## src/rtl/uart_pkg.sv

```systemverilog
// ---------------------------------------------------------------------------
// uart_pkg
//   Constants and helpers shared by the UART family (baud_gen_frac, uart_tx,
//   uart_rx), so every block starts from the same baud configuration.
//
//   Contents
//     UART_DEF_DIV_INT    : integer divisor loaded at reset
//     UART_DEF_DIV_FRAC   : fractional divisor loaded at reset (2^-FRAC_W units)
//     UART_DEF_OVERSAMPLE : oversample ticks per baud period
//     UART_MIN_DIV        : smallest integer divisor the divider will run at
//     uart_oversample_ok  : legality test for an OVERSAMPLE value (even, >= 2)
// ---------------------------------------------------------------------------
package uart_pkg;

    localparam int UART_DEF_DIV_INT    = 27;
    localparam int UART_DEF_DIV_FRAC   = 32;
    localparam int UART_DEF_OVERSAMPLE = 16;

    // A divisor of 1 would need tick_os on back-to-back cycles, so the divider
    // never runs faster than one tick every two cycles.
    localparam int UART_MIN_DIV        = 2;

    // baud_clk is built from two equal halves of the oversample count, which
    // only works for an even count of at least two.
    function automatic bit uart_oversample_ok(input int os);
        return (os >= 2) && ((os % 2) == 0);
    endfunction

endpackage

```

## src/rtl/frac_div.sv

```systemverilog
// ---------------------------------------------------------------------------
// frac_div
//   Fractional-N cycle divider. A down-counter measures each oversample
//   period; at every reload a FRAC_W-bit phase accumulator adds the
//   fractional divisor, and its carry stretches the following period by one
//   cycle. Over 2^FRAC_W periods the average period is load_div + frac/2^FRAC_W.
//
//   Ports
//     sys_clk   : in  1       rising-edge clock
//     rst       : in  1       synchronous active-high reset
//     en        : in  1       run enable; low holds the divider idle
//     load_div  : in  DIV_W   integer divisor to reload with (already >= 2)
//     load_frac : in  FRAC_W  fractional divisor added at each reload
//     tick_next : out 1       combinational: this cycle is a reload, the
//                             registered tick_os rises on the coming edge
//     tick_os   : out 1       registered one-cycle oversample pulse
// ---------------------------------------------------------------------------
module frac_div #(
    parameter int               DIV_W   = 16,
    parameter int               FRAC_W  = 8,
    parameter logic [DIV_W-1:0] RST_CNT = DIV_W'(1)
) (
    input  logic              sys_clk,
    input  logic              rst,
    input  logic              en,
    input  logic [DIV_W-1:0]  load_div,
    input  logic [FRAC_W-1:0] load_frac,
    output logic              tick_next,
    output logic              tick_os
);

    logic [DIV_W-1:0]  cnt_q, cnt_d;
    logic [FRAC_W-1:0] acc_q, acc_d;
    logic              tick_os_q, tick_os_d;
    logic [FRAC_W:0]   acc_sum;

    // Counter value 0 marks the last cycle of the current period.
    assign tick_next = en && (cnt_q == '0);

    // Extra top bit holds the carry out of the phase accumulator.
    assign acc_sum = {1'b0, acc_q} + {1'b0, load_frac};

    always_comb begin
        // NOTE: every _d signal gets its hold value first, so no branch can
        // leave one unassigned and infer a latch.
        cnt_d     = cnt_q;
        acc_d     = acc_q;
        tick_os_d = 1'b0;

        if (!en) begin
            // Idle: preload a full unstretched period so the first tick after
            // enable lands exactly load_div cycles later.
            cnt_d = load_div - 1'b1;
            acc_d = '0;
        end else if (tick_next) begin
            tick_os_d = 1'b1;
            acc_d     = acc_sum[FRAC_W-1:0];
            // Loading load_div instead of load_div-1 adds the carry cycle.
            cnt_d     = acc_sum[FRAC_W] ? load_div : load_div - 1'b1;
        end else begin
            cnt_d = cnt_q - 1'b1;
        end
    end

    always_ff @(posedge sys_clk) begin
        // NOTE: non-blocking assignments on every flop, so all registers
        // update together from values sampled before the edge.
        if (rst) begin
            cnt_q     <= RST_CNT;
            acc_q     <= '0;
            tick_os_q <= 1'b0;
        end else begin
            cnt_q     <= cnt_d;
            acc_q     <= acc_d;
            tick_os_q <= tick_os_d;
        end
    end

    assign tick_os = tick_os_q;

endmodule

```

## src/rtl/baud_gen_frac.sv

```systemverilog
// ---------------------------------------------------------------------------
// baud_gen_frac
//   Fractional baud-rate generator. frac_div produces the oversample tick;
//   this level owns the shadow/active divisor configuration, the oversample
//   counter, tick_baud and the 50% duty baud_clk.
//
//   Configuration written while running goes to a shadow copy and becomes
//   active at the next reload, so a period is never cut or stretched
//   mid-flight. While idle the divider reloads every cycle, so writes (and
//   any shadow still waiting) take effect at once.
//
//   Ports
//     sys_clk     : in  1       rising-edge clock
//     rst         : in  1       synchronous active-high reset, highest priority
//     en          : in  1       run enable; low = idle, all outputs 0
//     cfg_load    : in  1       one-cycle strobe capturing div_int/div_frac
//     div_int     : in  DIV_W   integer cycles per oversample tick (<2 runs as 2)
//     div_frac    : in  FRAC_W  fractional cycles, units of 2^-FRAC_W
//     tick_os     : out 1       registered one-cycle oversample pulse
//     tick_baud   : out 1       registered pulse on every OVERSAMPLE-th tick_os
//     baud_clk    : out 1       registered 50% duty clock at the baud rate
//     cfg_pending : out 1       shadow configuration waiting for a reload
// ---------------------------------------------------------------------------
module baud_gen_frac
    import uart_pkg::*;
#(
    parameter int DIV_W        = 16,
    parameter int FRAC_W       = 8,
    parameter int OVERSAMPLE   = UART_DEF_OVERSAMPLE,
    parameter int DEF_DIV_INT  = UART_DEF_DIV_INT,
    parameter int DEF_DIV_FRAC = UART_DEF_DIV_FRAC
) (
    input  logic              sys_clk,
    input  logic              rst,
    input  logic              en,
    input  logic              cfg_load,
    input  logic [DIV_W-1:0]  div_int,
    input  logic [FRAC_W-1:0] div_frac,
    output logic              tick_os,
    output logic              tick_baud,
    output logic              baud_clk,
    output logic              cfg_pending
);

    localparam int OS_W = (OVERSAMPLE > 2) ? $clog2(OVERSAMPLE) : 1;

    localparam logic [OS_W-1:0]   OS_LAST      = OS_W'(OVERSAMPLE - 1);
    localparam logic [OS_W-1:0]   OS_HALF      = OS_W'(OVERSAMPLE / 2 - 1);
    localparam logic [DIV_W-1:0]  MIN_DIV      = DIV_W'(UART_MIN_DIV);
    localparam logic [DIV_W-1:0]  RST_DIV_INT  = DIV_W'(DEF_DIV_INT);
    localparam logic [FRAC_W-1:0] RST_DIV_FRAC = FRAC_W'(DEF_DIV_FRAC);
    localparam logic [DIV_W-1:0]  RST_DIV_EFF  =
        (RST_DIV_INT < MIN_DIV) ? MIN_DIV : RST_DIV_INT;

    if (!uart_oversample_ok(OVERSAMPLE)) begin : g_bad_oversample
        $error("baud_gen_frac: OVERSAMPLE must be even and >= 2");
    end

    // -----------------------------------------------------------------------
    // Configuration and baud state
    // -----------------------------------------------------------------------
    logic [DIV_W-1:0]  act_int_q,  act_int_d;
    logic [FRAC_W-1:0] act_frac_q, act_frac_d;
    logic [DIV_W-1:0]  shd_int_q,  shd_int_d;
    logic [FRAC_W-1:0] shd_frac_q, shd_frac_d;
    logic              cfg_pending_q, cfg_pending_d;
    logic [OS_W-1:0]   os_cnt_q, os_cnt_d;
    logic              tick_baud_q, tick_baud_d;
    logic              baud_clk_q, baud_clk_d;

    logic [DIV_W-1:0]  sel_int;
    logic [FRAC_W-1:0] sel_frac;
    logic [DIV_W-1:0]  load_div;
    logic              tick_next;

    // Configuration that the next reload will use: a strobe in the reload
    // cycle itself wins, then a waiting shadow, then the running values.
    always_comb begin
        sel_int  = act_int_q;
        sel_frac = act_frac_q;
        if (cfg_load) begin
            sel_int  = div_int;
            sel_frac = div_frac;
        end else if (cfg_pending_q) begin
            sel_int  = shd_int_q;
            sel_frac = shd_frac_q;
        end
        load_div = (sel_int < MIN_DIV) ? MIN_DIV : sel_int;
    end

    // -----------------------------------------------------------------------
    // Oversample tick generation
    // -----------------------------------------------------------------------
    frac_div #(
        .DIV_W   (DIV_W),
        .FRAC_W  (FRAC_W),
        .RST_CNT (RST_DIV_EFF - 1'b1)
    ) u_frac_div (
        .sys_clk   (sys_clk),
        .rst       (rst),
        .en        (en),
        .load_div  (load_div),
        .load_frac (sel_frac),
        .tick_next (tick_next),
        .tick_os   (tick_os)
    );

    // -----------------------------------------------------------------------
    // Next-state logic
    // -----------------------------------------------------------------------
    always_comb begin
        act_int_d     = act_int_q;
        act_frac_d    = act_frac_q;
        shd_int_d     = shd_int_q;
        shd_frac_d    = shd_frac_q;
        cfg_pending_d = cfg_pending_q;
        os_cnt_d      = os_cnt_q;
        tick_baud_d   = 1'b0;
        baud_clk_d    = baud_clk_q;

        if (cfg_load) begin
            shd_int_d  = div_int;
            shd_frac_d = div_frac;
        end

        if (!en) begin
            // The idle divider reloads every cycle, so configuration is
            // committed straight away and nothing is left pending.
            act_int_d     = sel_int;
            act_frac_d    = sel_frac;
            cfg_pending_d = 1'b0;
            os_cnt_d      = '0;
            baud_clk_d    = 1'b0;
        end else if (tick_next) begin
            act_int_d     = sel_int;
            act_frac_d    = sel_frac;
            cfg_pending_d = 1'b0;
            // Counter, tick_baud and baud_clk all move on the same edge that
            // raises tick_os, keeping the outputs aligned.
            os_cnt_d      = (os_cnt_q == OS_LAST) ? '0 : os_cnt_q + 1'b1;
            tick_baud_d   = (os_cnt_q == OS_LAST);
            if ((os_cnt_q == OS_HALF) || (os_cnt_q == OS_LAST)) begin
                baud_clk_d = ~baud_clk_q;
            end
        end else if (cfg_load) begin
            cfg_pending_d = 1'b1;
        end
    end

    always_ff @(posedge sys_clk) begin
        if (rst) begin
            act_int_q     <= RST_DIV_INT;
            act_frac_q    <= RST_DIV_FRAC;
            shd_int_q     <= RST_DIV_INT;
            shd_frac_q    <= RST_DIV_FRAC;
            cfg_pending_q <= 1'b0;
            os_cnt_q      <= '0;
            tick_baud_q   <= 1'b0;
            baud_clk_q    <= 1'b0;
        end else begin
            act_int_q     <= act_int_d;
            act_frac_q    <= act_frac_d;
            shd_int_q     <= shd_int_d;
            shd_frac_q    <= shd_frac_d;
            cfg_pending_q <= cfg_pending_d;
            os_cnt_q      <= os_cnt_d;
            tick_baud_q   <= tick_baud_d;
            baud_clk_q    <= baud_clk_d;
        end
    end

    assign tick_baud   = tick_baud_q;
    assign baud_clk    = baud_clk_q;
    assign cfg_pending = cfg_pending_q;

endmodule

```

## config.mk

```make
export PLATFORM = ihp-sg13g2
export DESIGN_NAME = baud_gen_frac
export DESIGN_NICKNAME = d
export VERILOG_FILES = /design/src/rtl/uart_pkg.sv /design/src/rtl/frac_div.sv /design/src/rtl/baud_gen_frac.sv
export SDC_FILE = /design/constraint.sdc
export NUM_CORES = 1
export LEC_CHECK = 0
export BUFFER_PORTS_ARGS = -buffer_cell sg13g2_buf_2
export CORE_UTILIZATION = 45
export DETAILED_ROUTE_END_ITERATION = 8
export PLACE_DENSITY = 0.66
export SYNTH_ARGS = -nofsm -noshare
export SYNTH_HDL_FRONTEND = slang
export SYNTH_SLANG_ARGS = --single-unit
```

## constraint.sdc

```tcl
create_clock -name sys_clk -period 3 [get_ports sys_clk]
set_clock_uncertainty 0.15 [all_clocks]
set_input_delay 0.15 -clock sys_clk [delete_from_list [all_inputs] [get_ports sys_clk]]
set_output_delay 0.15 -clock sys_clk [all_outputs]
set_load 0.03 [all_outputs]
```

Word-level counts from Yosys, hierarchy flattened:

Index checks and enable logic that the tools add are counted.

* output and inout port bits: 4
* flip-flop bits (word level): 80
* memories kept: 0
* latch bits: 0
* logic and storage cells: 43
* input port bits: 28
* memory bits (read-only): 0
* memory bits (writable): 0

* bitwise operators: 3
* multiply operators: 0
* shift-type cells: 0
* equal/unequal tests: 3
* muxes and demuxes: 14
* magnitude comparators: 1
* divide/modulo/power cells: 0
* add/sub/neg operators: 4
* reduce and logical (&&, ||, !) cells: 7

Operator list (count)
* 2-to-1 mux 16 bit: 8
* 2-to-1 mux 8 bit: 4
* subtractor 16 x 1 -> 16 bit, second input constant: 2
* zero test 16 bit: 1
* < comparator 16 x 2 -> 1 bit, second input constant: 1
* adder 8 x 8 -> 9 bit: 1
* OR reduction 3 bit: 2
* adder 4 x 1 -> 4 bit, second input constant: 1
* == test 4 x 3 -> 1 bit, second input constant: 1
* == test 4 bit, second input constant: 1
* 2-to-1 mux 4 bit: 1
* NOT 1 bit: 3
* inequality test 2 x 1 -> 1 bit, second input constant: 1
* AND reduction 2 bit: 1
* OR reduction 2 bit: 1
* logical AND 1 bit: 1
* logical OR 1 bit: 1
* 2-to-1 mux 1 bit: 1

Logic depth before layout (Yosys ltp):

Gate-level depths: netlist of the first run.

* word-level depth: 8
* depth in mapped cells: 13
* mapped depth without buffers: 9

Cells and area by module:

From an unflattened synthesis of the first run, not the netlist that was laid out.

* cell total of the unflattened synthesis: 579
* area, all modules: 8926.6 µm²

By module, submodules not included
* baud_gen_frac: area each 5225.5 µm², seq. area each 2694.4 µm², times used 1, cells each 308
* frac_div: area each 3701.1 µm², seq. area each 1224.7 µm², times used 1, cells each 271

Least setup slack after synthesis of the first run:

No wires, ideal clock.

* path type: reg-to-reg
* from: register cfg_pending_q, in the netlist cfg_pending
* to: register u_frac_div.cnt_q[9]
* cell stages (with the launch flop): 13
* library setup time: 0.123 ns
* data arrival time: 1.732 ns
* buffers on the path: 3
* period minus slack after synthesis: 2.005 ns
* slack: 0.995 ns
* data required time: 2.727 ns
* cell sequence: dfrbpq_1 > buf_8 > buf_8 > mux2_1 > a21oi_1 > and4_1 > and4_1 > a21oi_2 > and3_1 > buf_1 > and2_1 > a221oi_1 > nor3_1

* cells in the longest elaborated chain, start to end: 8
* elaborated cells on any way between the ends: 11
* classes of those cells: add/sub: 2; order compare: 1; mux: 8

Ends and longest elaborated chain
* start: declaration: RTL line baud_gen_frac.sv:66 `logic cfg_pending_q, cfg_pending_d;`
* start signal: assignment: RTL line baud_gen_frac.sv:165 `cfg_pending_q <= cfg_pending_d;`
* 2-to-1 mux 16 bit: RTL line baud_gen_frac.sv:84 `end else if (cfg_pending_q) begin`
* 2-to-1 mux 16 bit: RTL line baud_gen_frac.sv:81 `if (cfg_load) begin`
* < comparator 16 x 2 -> 1 bit: RTL line baud_gen_frac.sv:88 `load_div = (sel_int < MIN_DIV) ? MIN_DIV : sel_int;`
* 2-to-1 mux 16 bit: RTL line baud_gen_frac.sv:88
* subtractor 16 x 1 -> 16 bit: RTL line frac_div.sv:53, frac_div.sv:59
* 2-to-1 mux 16 bit: RTL line frac_div.sv:59 `cnt_d = acc_sum[FRAC_W] ? load_div : load_div - 1'b1;`
* 2-to-1 mux 16 bit: RTL line frac_div.sv:55 `end else if (tick_next) begin`
* 2-to-1 mux 16 bit *: RTL line frac_div.sv:50 `if (!en) begin`
* end signal: assignment: RTL line frac_div.sv:73 `cnt_q <= cnt_d;`
* end: declaration: RTL line frac_div.sv:32 `logic [DIV_W-1:0] cnt_q, cnt_d;`

Mark *: on every way between the ends. The rest lies on a longest branch, timed or not.
A chain may end at the register's enable or synchronous reset.

Worst setup path in the final report of the first run:

* from: register cfg_pending_q, in the netlist cfg_pending
* to: register u_frac_div.cnt_q[13]

The elaborated chain is that of the path after synthesis.

==> metrics.cfg, run 1 <==
[status]
status=complete, but fails checks
violations=max-fanout violations

[timing]
fin_tns_setup_ps=0
fin_crit_sh_pct=83.8
min_period_ps=2520
worst_pin_slew_ps=428
hold_violations=0
max_freq_ghz=0.398
rsz0062_at_grt=no
drv_fanout=1
setup-violations-final=0
relSlewSlack_pct=82.9
drv_slew=0

[cts]
numCtsBuffers=17
cts_tree=built
clk_latency_ps=290
clkSlewWorstSetupHoldPaths_ps=30
root_buffer=buf_8
cts.sinks=80
cts_setup_buffers=0
clockBufferDepth=2
h-tree-depth=4

[yosys]
ys_ff_latch=80
synthCells=603
ys_warn_count=1
ys_types=37
synth_area_mm2=0.00907
syn_area_per_cell_um2=15.0
ys_seq_area_share_pct=43.2

[floorplanning]
rows=37
taps=0
io-pin-count=32
core_mm2=0.0198
die_area_mm2=0.0313
die_x_um=177
start_util_pct=45.8
dieHeight_um=177

[placement]
portBuffers=31
dp_hpwl_um=13000
placed_cell_area_mm2=0.00979
gp_congestion=0.484

[detailed_routing]
via_per_inst=5.85
route.vias.total=4396
routed_wirelength_um=16800
antenna_left=0
metal4_wirelength_um=378
dr.pass1.iters=4
routedLengthmetal2_um=8820
drc_errors=0
wl_metal3_um=7550
drt_iter0_markers=189
routedWlPerCell_um=22.3

[pwr]
fin_total_pwr_mw=2.87
power.leakage_nw=612
ir_drop_mv=2.16
p_per_area_mw_per_mm2=262

[finish]
n_antenna_cell=0
stdcell_area_mm2=0.0109
utilization_pct=55.3
final_layout_size_suffix_gt1_share_pct=8.24
syn_to_final_growth_pct=20.7
fin_nets=782

[grt]
first_global_vias=4422
grt_overflow=0
grt_usage_pct=7.44
grt_pass1_wl_um=27100
grt_max_degree=17
antenna_found_initial=0

[setup_path]
critical_path_class=flop to flop
path_cells=buf_2 -> buf_1 -> mux2_1 -> a21oi_1 -> and4_1 -> and4_1 -> nand3b_1 -> nor2_1 -> xnor2_1 -> mux2_1 -> nor2_1
critPathSlowestCell=dfrbpq_1
critPathRequiredTime_ps=3020
critPathMaxFanout=8
crit_arrival_ps=2540
crit_path_max_incr_delay_ps=250
startpoint_type=flop
reg2reg_setup_slack_ps=480
worstSetupEndpointType=flop

[min_path]
hold_path_class=primary input to flop

[flow_run]
maxCapViolCount=0

## timing repair
item	4_1_cts	5_1_grt
gates resized for setup	0	0
endpoints found under the hold margin	25	0
hold buffers	25	0
## metal layers
| metal | vias to the layer above | GRT usage, % | part of all wire (%) |
|---|---|---|---|
| Metal3 | 75 | 12.0 | 45 |
| Metal5 | - | 0 | 0 |
| Metal4 | 0 | 0.0722 | 2.3 |
| Metal1 | 2344 | - | - |
| Metal2 | 1977 | 18.3 | 53 |
## stage by stage
stage / cells / worst slack, ps / hold WS, ps
floorplan: 682 / 995 / 106
global placement: 710 / 549 / 128
detailed placement: 710 / 529 / 130
CTS: 752 / 517 / 5.31
global route: 752 / 266 / 23.2
finish: 752 / 485 / 20.7
## final timing paths
path                     from                    to  cells after the start
setup / recovery  cfg_pending  u_frac_div.cnt_q[13]                     11
hold / removal       cfg_load         shd_frac_q[7]                      3
setup reg to reg  cfg_pending  u_frac_div.cnt_q[13]                     11
hold reg to reg   os_cnt_q[3]             tick_baud                      1
## cell usage after synthesis
master,number,area (µm²)
a21o_1,8,102
o21ai_1,48,435
buf_1,29,210
nand4_1,1,10.9
xnor2_1,16,232
nor2_1,58,421
nor4_2,4,87.1
mux2_1,29,526
nor4_1,4,43.5
or3_1,6,76.2
and4_1,2,29.0
inv_4,1,10.9
xor2_1,9,131
nand2_2,1,10.9
a21oi_1,77,699
mux2_2,1,20.0
or4_1,3,43.5
nand3_1,6,54.4
nor2_2,1,10.9
dfrbpq_1,80,3920
nor2b_1,9,81.6
and2_1,23,209
or2_1,4,36.3
nor3_2,2,32.7
and3_1,6,76.2
buf_2,7,63.5
a221oi_1,11,160
buf_4,3,43.5
nand2_1,91,660
a21oi_2,3,43.5
inv_1,13,70.8
a22oi_1,6,65.1
buf_8,5,118
tiehi,1,7.26
nand2b_1,18,163
nor3_1,13,118
nand3b_1,4,50.8
## cell families (layout without fill, tap and decap cells)
family	after synthesis	count (layout)	share of synthesized area (%)
other	1	80	0.0800
AOI/OAI and AO/OA	153	153	16.6
and+or+nand+nor	256	256	24.4
muxes	30	30	6.02
xor gates and xnor gates	25	25	4.00
buffers and inverters	58	128	5.70
DFF	80	80	43.2
## report_power, final
group	switching (mW)	internal (mW)	total, mW
Combinational	0.132	0.0983	0.230
Clock	0.339	0.797	1.14
Sequential	0.0199	1.48	1.50
## worst max-delay path, delay by kind of cell (launching register included)
kind / cells / cell delay, ps
and+or+nand+nor: 5 / 950
xor gates and xnor gates: 1 / 90
buffers and inverters: 2 / 430
AOI/OAI and AO/OA: 1 / 170
DFF: 1 / 250
muxes: 2 / 360
## layout make-up
type | instances | area [µm²]
fill | 1113 | 8860
multi-input combinational | 464 | 4630
sequential | 80 | 3920
timing repair buffer | 97 | 989
clock buffer | 17 | 749
tie | 80 | 581
inverter | 14 | 81.6
## state kept, by name, summed over array words and instances (netlist names)
register / count
u_frac_div.tick_os: 1
shd_frac_q: 8
act_frac_q: 8
shd_int_q: 16
os_cnt_q: 4
tick_baud: 1
u_frac_div.cnt_q: 16
cfg_pending: 1
u_frac_div.acc_q: 8
act_int_q: 16
baud_clk: 1
## layout by cell type (no fill, tap or decap), drive strengths merged
master,n
nand2,92
buf,89
dfrbpq,80
tiehi,80
a21oi,80
nor2,59
o21ai,48
mux2,30
dlygate4sd3,25
and2,23
nand2b,18
xnor2,16
nor3,15
inv,14
a221oi,11
xor2,9
nor2b,9
a21o,8
nor4,8
a22oi,6
nand3,6
and3,6
or3,6
or2,4
nand3b,4
or4,3
and4,2
nand4,1
No activity file was read; power rests on OpenSTA's default activity.
==> run 2, diff against run 1 <==
- clock period: 3 -> 2.6 ns (I/O delays scaled with it)
==> metrics.cfg, run 2 (synthesis results as in run 1) <==
[status]
status=complete, but fails checks  ; unchanged
violations=max-fanout violations  ; unchanged

[cts]
h-tree-depth=4  ; unchanged
clockBufferDepth=2  ; unchanged
clkSlewWorstSetupHoldPaths_ps=30  ; about the same
numCtsBuffers=17  ; unchanged
cts_tree=built  ; unchanged
root_buffer=buf_8  ; unchanged
cts.sinks=80  ; unchanged
clk_latency_ps=290  ; about the same

[finish]
reg_top3=act_int_q x16, shd_int_q x16, u_frac_div.cnt_q x16  ; unchanged
final_cell_mix=nand2_1, dfrbpq_1, tiehi  ; unchanged
fin_cells=760  ; was 752
nFillCells=1126  ; was 1113
final_layout_size_suffix_gt1_share_pct=8.82  ; was 8.24%
n_antenna_cell=0  ; unchanged
syn_to_final_growth_pct=21.6  ; was 20.7%
fin_nets=790  ; was 782
mostFrequentLayoutCell=nand2_1  ; unchanged

[setup_path]
crit_family=simple AND/OR/NAND/NOR gates  ; unchanged
worstSetupEndpointType=flop  ; unchanged
critPathRequiredTime_ps=2610  ; was 3020 ps
reg2reg_setup_slack_ps=240  ; was 480 ps
crit_path_max_incr_delay_ps=280  ; was 250 ps
crit_start=u_frac_div.cnt_q[0]  ; was cfg_pending
critPathMaxFanout=8  ; unchanged
critPathSlowestCell=or4_1  ; was dfrbpq_1
reg2reg_from=u_frac_div.cnt_q[0]  ; was cfg_pending
critical_path_class=flop to flop  ; unchanged
path_cells=nor4_2 -> nand4_1 -> buf_2 -> or3_1 -> or4_1 -> nand2_2 -> o21ai_1 -> nor2_2 -> buf_1 -> a221oi_1 -> nor3_1  ; was buf_2 -> buf_1 -> mux2_1 -> a21oi_1 -> and4_1 -> and4_1 -> nand3b_1 -> nor2_1 -> xnor2_1 -> mux2_1 -> nor2_1
cp_num_buf_inv=2  ; unchanged
crit_arrival_ps=2370  ; was 2540 ps
startpoint_type=flop  ; unchanged

[grt]
grt_pass1_wl_um=27900  ; was 27100 µm
antenna_found_initial=0  ; unchanged
first_global_vias=4484  ; was 4422
grt_max_degree=17  ; unchanged
grt_usage_pct=7.81  ; was 7.44%
grt_overflow=0  ; unchanged

[detailed_routing]
dr.pass1.iters=4  ; unchanged
routed_wirelength_um=17300  ; was 16800 µm
antenna_left=0  ; unchanged
drt_iter0_markers=266  ; was 189
via_per_inst=5.90  ; was 5.85
drc_errors=0  ; unchanged
route.vias.total=4486  ; was 4396
routedWlPerCell_um=22.8  ; was 22.3 µm

[pwr]
power.leakage_nw=605  ; was 612 nW
fin_total_pwr_mw=3.32  ; was 2.87 mW
ir_drop_mv=4.55  ; was 2.16 mV
p_per_area_mw_per_mm2=301  ; was 262 mW/mm²

[timing]
hold_violations=0  ; unchanged
setup-violations-final=0  ; unchanged
max_freq_ghz=0.425  ; was 0.398 GHz
relSlewSlack_pct=83.5  ; was 82.9%
min_period_ps=2360  ; was 2520 ps
fin_crit_sh_pct=90.6  ; was 83.8%
fin_tns_setup_ps=0  ; unchanged
rsz0062_at_grt=no  ; unchanged
drv_fanout=1  ; unchanged
worst_pin_slew_ps=415  ; was 428 ps
drv_slew=0  ; unchanged

[min_path]
min-delay-start=cfg_load  ; unchanged
hold_path_class=primary input to flop  ; unchanged

[floorplanning]
die_area_mm2=0.0313  ; unchanged
dieHeight_um=177  ; unchanged
rows=37  ; unchanged
taps=0  ; unchanged
die_x_um=177  ; unchanged
core_mm2=0.0198  ; unchanged
io-pin-count=32  ; unchanged
start_util_pct=45.8  ; unchanged

[flow_run]
maxCapViolCount=0  ; unchanged

[placement]
gp_congestion=0.472  ; was 0.484
portBuffers=31  ; unchanged
dp_hpwl_um=13300  ; was 13000 µm
dp_cells=717  ; was 710

[run 2: cell types whose count changed in the layout (fill, tap and decap cells not counted)]
| cell | change |
|---|---|
| buf_1 | +5 |
| buf_8 | +1 |
| nor4_2 | +1 |
| buf_2 | +3 |
| nor4_1 | -1 |
| dlygate4sd3_1 | -1 |
[run 2: per-stage QoR]
step / worst slack (ps) / utilization, % / cell area, µm² / hold WS (ps)
after detailed placement: 138 / 49.8 / 9860 / 136
after CTS: 131 / 55.5 / 11000 / 2.50
after global routing: 67.9 / 55.7 / 11000 / 15.4
final: 244 / 55.7 / 11000 / 12.5
after global placement: 213 / 49.8 / 9860 / 128
after floorplan: 595 / - / 9650 / 85.8
[run 2: area by class of cell]
cell class / instances / area [µm²] / area share [%]
clock buffers: 17 / 749 / 6.79
tie cells: 80 / 581 / 5.26
flip-flops and latches: 80 / 3920 / 35.5
multi-input cells: 464 / 4640 / 42.1
repair buffers: 105 / 1060 / 9.61
inverters: 14 / 81.6 / 0.740
[run 2: timing repair]
item	in CTS	in global routing
setup buffers	0	2
resized for setup	0	2
endpoints found under the hold margin	25	0
hold buffers	24	0
setup endpoints to repair	0	9
[run 2: power breakdown]
group	total [mW]	switching, mW	internal, mW
registers	1.73	0.0227	1.71
logic	0.271	0.155	0.116
clock network	1.31	0.393	0.919
[run 2: final timing paths]
check | endpoint | cells after the start
min reg2reg | tick_baud | 1
min | shd_frac_q[6] | 4
max reg2reg | u_frac_div.cnt_q[9] | 11
max | u_frac_div.cnt_q[9] | 11
[run 2: worst reg2reg max path, stage delays in order, from the launching register on]
cell      delay (ps)
dfrbpq_1         220
nor4_2           260
nand4_1          130
buf_2            120
or3_1            220
or4_1            280
nand2_2          140
o21ai_1          130
nor2_2           160
buf_1            200
a221oi_1         110
nor3_1           110
[run 2: metal layers]
metal	track usage (%)	wire length, µm	vias to the layer above	share of wire [%]
Metal1	-	-	2358	-
Metal2	19.5	9010	2021	52
Metal3	12.3	7710	107	44
Metal4	0.116	612	0	3.5
Metal5	0	0	-	0
==> run 3, diff against run 2 <==
- clock period: 2.6 -> 2.9 ns (I/O delays scaled with it)
==> metrics.cfg, run 3 (synthesis results as in run 1) <==
[status]
status=complete, but fails checks  ; unchanged
violations=max-fanout violations  ; unchanged

[pwr]
power_frac_comb_pct=8.0  ; was 8.2%
swShare_pct=17.2  ; about the same
power_frac_seq_pct=52.3  ; was 52.2%
p_sw_mw=0.509  ; was 0.570 mW
ir_drop_mv=5.09  ; was 4.55 mV
p_per_area_mw_per_mm2=271  ; was 301 mW/mm²
internal_power_mw=2.46  ; was 2.74 mW
power.leakage_nw=614  ; was 605 nW
power_frac_clock_pct=39.7  ; was 39.6%

[detailed_routing]
drt_iter0_markers=236  ; was 266
antenna_left=0  ; unchanged
route.vias.total=4439  ; was 4486
via_per_inst=5.88  ; was 5.90
routed_wirelength_um=16900  ; was 17300 µm
drc_errors=0  ; unchanged
routedWlPerCell_um=22.4  ; was 22.8 µm
dr.pass1.iters=4  ; unchanged

[finish]
final_cell_mix=nand2_1, dfrbpq_1, tiehi  ; unchanged
fin_cells=755  ; was 760
reg_top3=act_int_q x16, shd_int_q x16, u_frac_div.cnt_q x16  ; unchanged
n_antenna_cell=0  ; unchanged
mostFrequentLayoutCell=nand2_1  ; unchanged
final_layout_size_suffix_gt1_share_pct=8.21  ; was 8.82%
fin_nets=785  ; was 790
utilization_pct=55.3  ; was 55.7%
syn_to_final_growth_pct=20.8  ; was 21.6%

[timing]
drv_slew=0  ; unchanged
max_freq_ghz=0.408  ; was 0.425 GHz
setup-violations-final=0  ; unchanged
relSlewSlack_pct=83.5  ; about the same
holdWs_ps=21.2  ; was 12.5 ps
fin_tns_setup_ps=0  ; unchanged
rsz0062_at_grt=no  ; unchanged
min_period_ps=2450  ; was 2360 ps
hold_violations=0  ; unchanged
fin_crit_sh_pct=84.5  ; was 90.6%
worst_pin_slew_ps=413  ; was 415 ps
drv_fanout=1  ; unchanged

[placement]
gp_congestion=0.476  ; was 0.472
dp_cells=714  ; was 717
portBuffers=31  ; unchanged
dp_hpwl_um=13200  ; was 13300 µm

[setup_path]
crit_arrival_ps=2460  ; was 2370 ps
r2r-end=u_frac_div.cnt_q[9]  ; unchanged
reg2reg_from=cfg_pending  ; was u_frac_div.cnt_q[0]
worstSetupEndpointType=flop  ; unchanged
critPathRequiredTime_ps=2910  ; was 2610 ps
critical_path_class=flop to flop  ; unchanged
reg2reg_setup_slack_ps=450  ; was 240 ps
critPathSlowestCell=nor4_1  ; was or4_1
crit_path_max_incr_delay_ps=290  ; was 280 ps
reg2reg_depth=11  ; unchanged
path_cells=buf_2 -> mux2_1 -> mux2_1 -> a22oi_1 -> nor4_1 -> nor4_1 -> o21ai_1 -> nor2_2 -> buf_1 -> a221oi_1 -> nor3_1  ; was nor4_2 -> nand4_1 -> buf_2 -> or3_1 -> or4_1 -> nand2_2 -> o21ai_1 -> nor2_2 -> buf_1 -> a221oi_1 -> nor3_1
critPathMaxFanout=8  ; unchanged
startpoint_type=flop  ; unchanged

[grt]
grt_pass1_wl_um=28100  ; was 27900 µm
grt_overflow=0  ; unchanged
antenna_found_initial=0  ; unchanged
first_global_vias=4651  ; was 4484
grt_max_degree=17  ; unchanged
grt_usage_pct=7.66  ; was 7.81%

[cts]
cts.sinks=80  ; unchanged
h-tree-depth=4  ; unchanged
clk_latency_ps=290  ; about the same
clockBufferDepth=2  ; unchanged
numCtsBuffers=17  ; unchanged
post_cts_resized=0  ; unchanged
cts_tree=built  ; unchanged
clkSlewWorstSetupHoldPaths_ps=30  ; about the same
root_buffer=buf_8  ; unchanged

[min_path]
hold_path_end=shd_frac_q[5]  ; was shd_frac_q[6]
min-delay-start=div_frac[5]  ; was cfg_load
hold_depth=4  ; unchanged
hold_path_class=primary input to flop  ; unchanged

[floorplanning]
die_area_mm2=0.0313  ; unchanged
dieHeight_um=177  ; unchanged
core_mm2=0.0198  ; unchanged
rows=37  ; unchanged
die_x_um=177  ; unchanged
start_util_pct=45.8  ; unchanged
taps=0  ; unchanged
io-pin-count=32  ; unchanged

[flow_run]
maxCapViolCount=0  ; unchanged

==> run 3: cell types whose count changed in the layout (fill, tap and decap cells not counted), sizes merged <==
cell / change
buf: -5
==> run 3: worst max path at each step <==
stage / startpoint / to / slack (ps) / cells past startpoint
5_1_grt: cfg_pending / u_frac_div.cnt_q[12] / 220 / 10
4_1_cts: cfg_pending / u_frac_div.cnt_q[9] / 450 / 11
3_3_place_gp: cfg_pending / u_frac_div.cnt_q[12] / 540 / 10
3_5_place_dp: cfg_load / u_frac_div.cnt_q[9] / 430 / 13
6_report: cfg_pending / u_frac_div.cnt_q[9] / 450 / 11
2_1_floorplan: cfg_pending / u_frac_div.cnt_q[9] / 890 / 12
==> run 3: per-layer routing <==
metal   routed length [µm]  vias up  GRT usage (%)
Metal2                8490     2005           18.6
Metal3                7890       89           12.6
Metal4                 497        0              0
Metal1                   -     2345              -
Metal5                   0        -              0
==> run 3: what timing repair did <==
item,CTS,global route
hold buffers,24,0
setup buffers,0,0
endpoints found under the hold margin,27,0
==> run 3: layout make-up <==
cell class	count	area [µm²]
sequential	80	3920
clock buffer	17	749
timing repair buffer	100	1000
multi-input combinational	464	4630
tie	80	581
fill	1097	8840
inverter	14	81.6
==> run 3: power by group through the flow <==
stage | registers (mW) | clock network, mW | logic (mW)
3_5_place_dp | 1.57 | 0 | 0.215
2_1_floorplan | 1.56 | 0 | 0.165
6_report | 1.55 | 1.18 | 0.238
4_1_cts | 1.55 | 1.20 | 0.236
5_1_grt | 1.56 | 1.24 | 0.268
3_3_place_gp | 1.56 | 0 | 0.212
==> run 3: stage by stage <==
| stage | cell area (µm²) | power (mW) | setup WS [ps] |
|---|---|---|---|
| 2_1_floorplan | 9650 | 1.72 | 895 |
| 3_3_place_gp | 9820 | 1.78 | 538 |
| 3_5_place_dp | 9820 | 1.78 | 433 |
| 4_1_cts | 11000 | 2.99 | 449 |
| 5_1_grt | 11000 | 3.06 | 222 |
| 6_report | 11000 | 2.97 | 449 |
==> run 3: critical path: cells and delay by family, from the launching register on <==
family	cells	cell delay [ps]
AOI/OAI and AO/OA	3	490
buffers and inverters	2	400
DFF	1	250
muxes	2	350
and+or+nand+nor	4	670
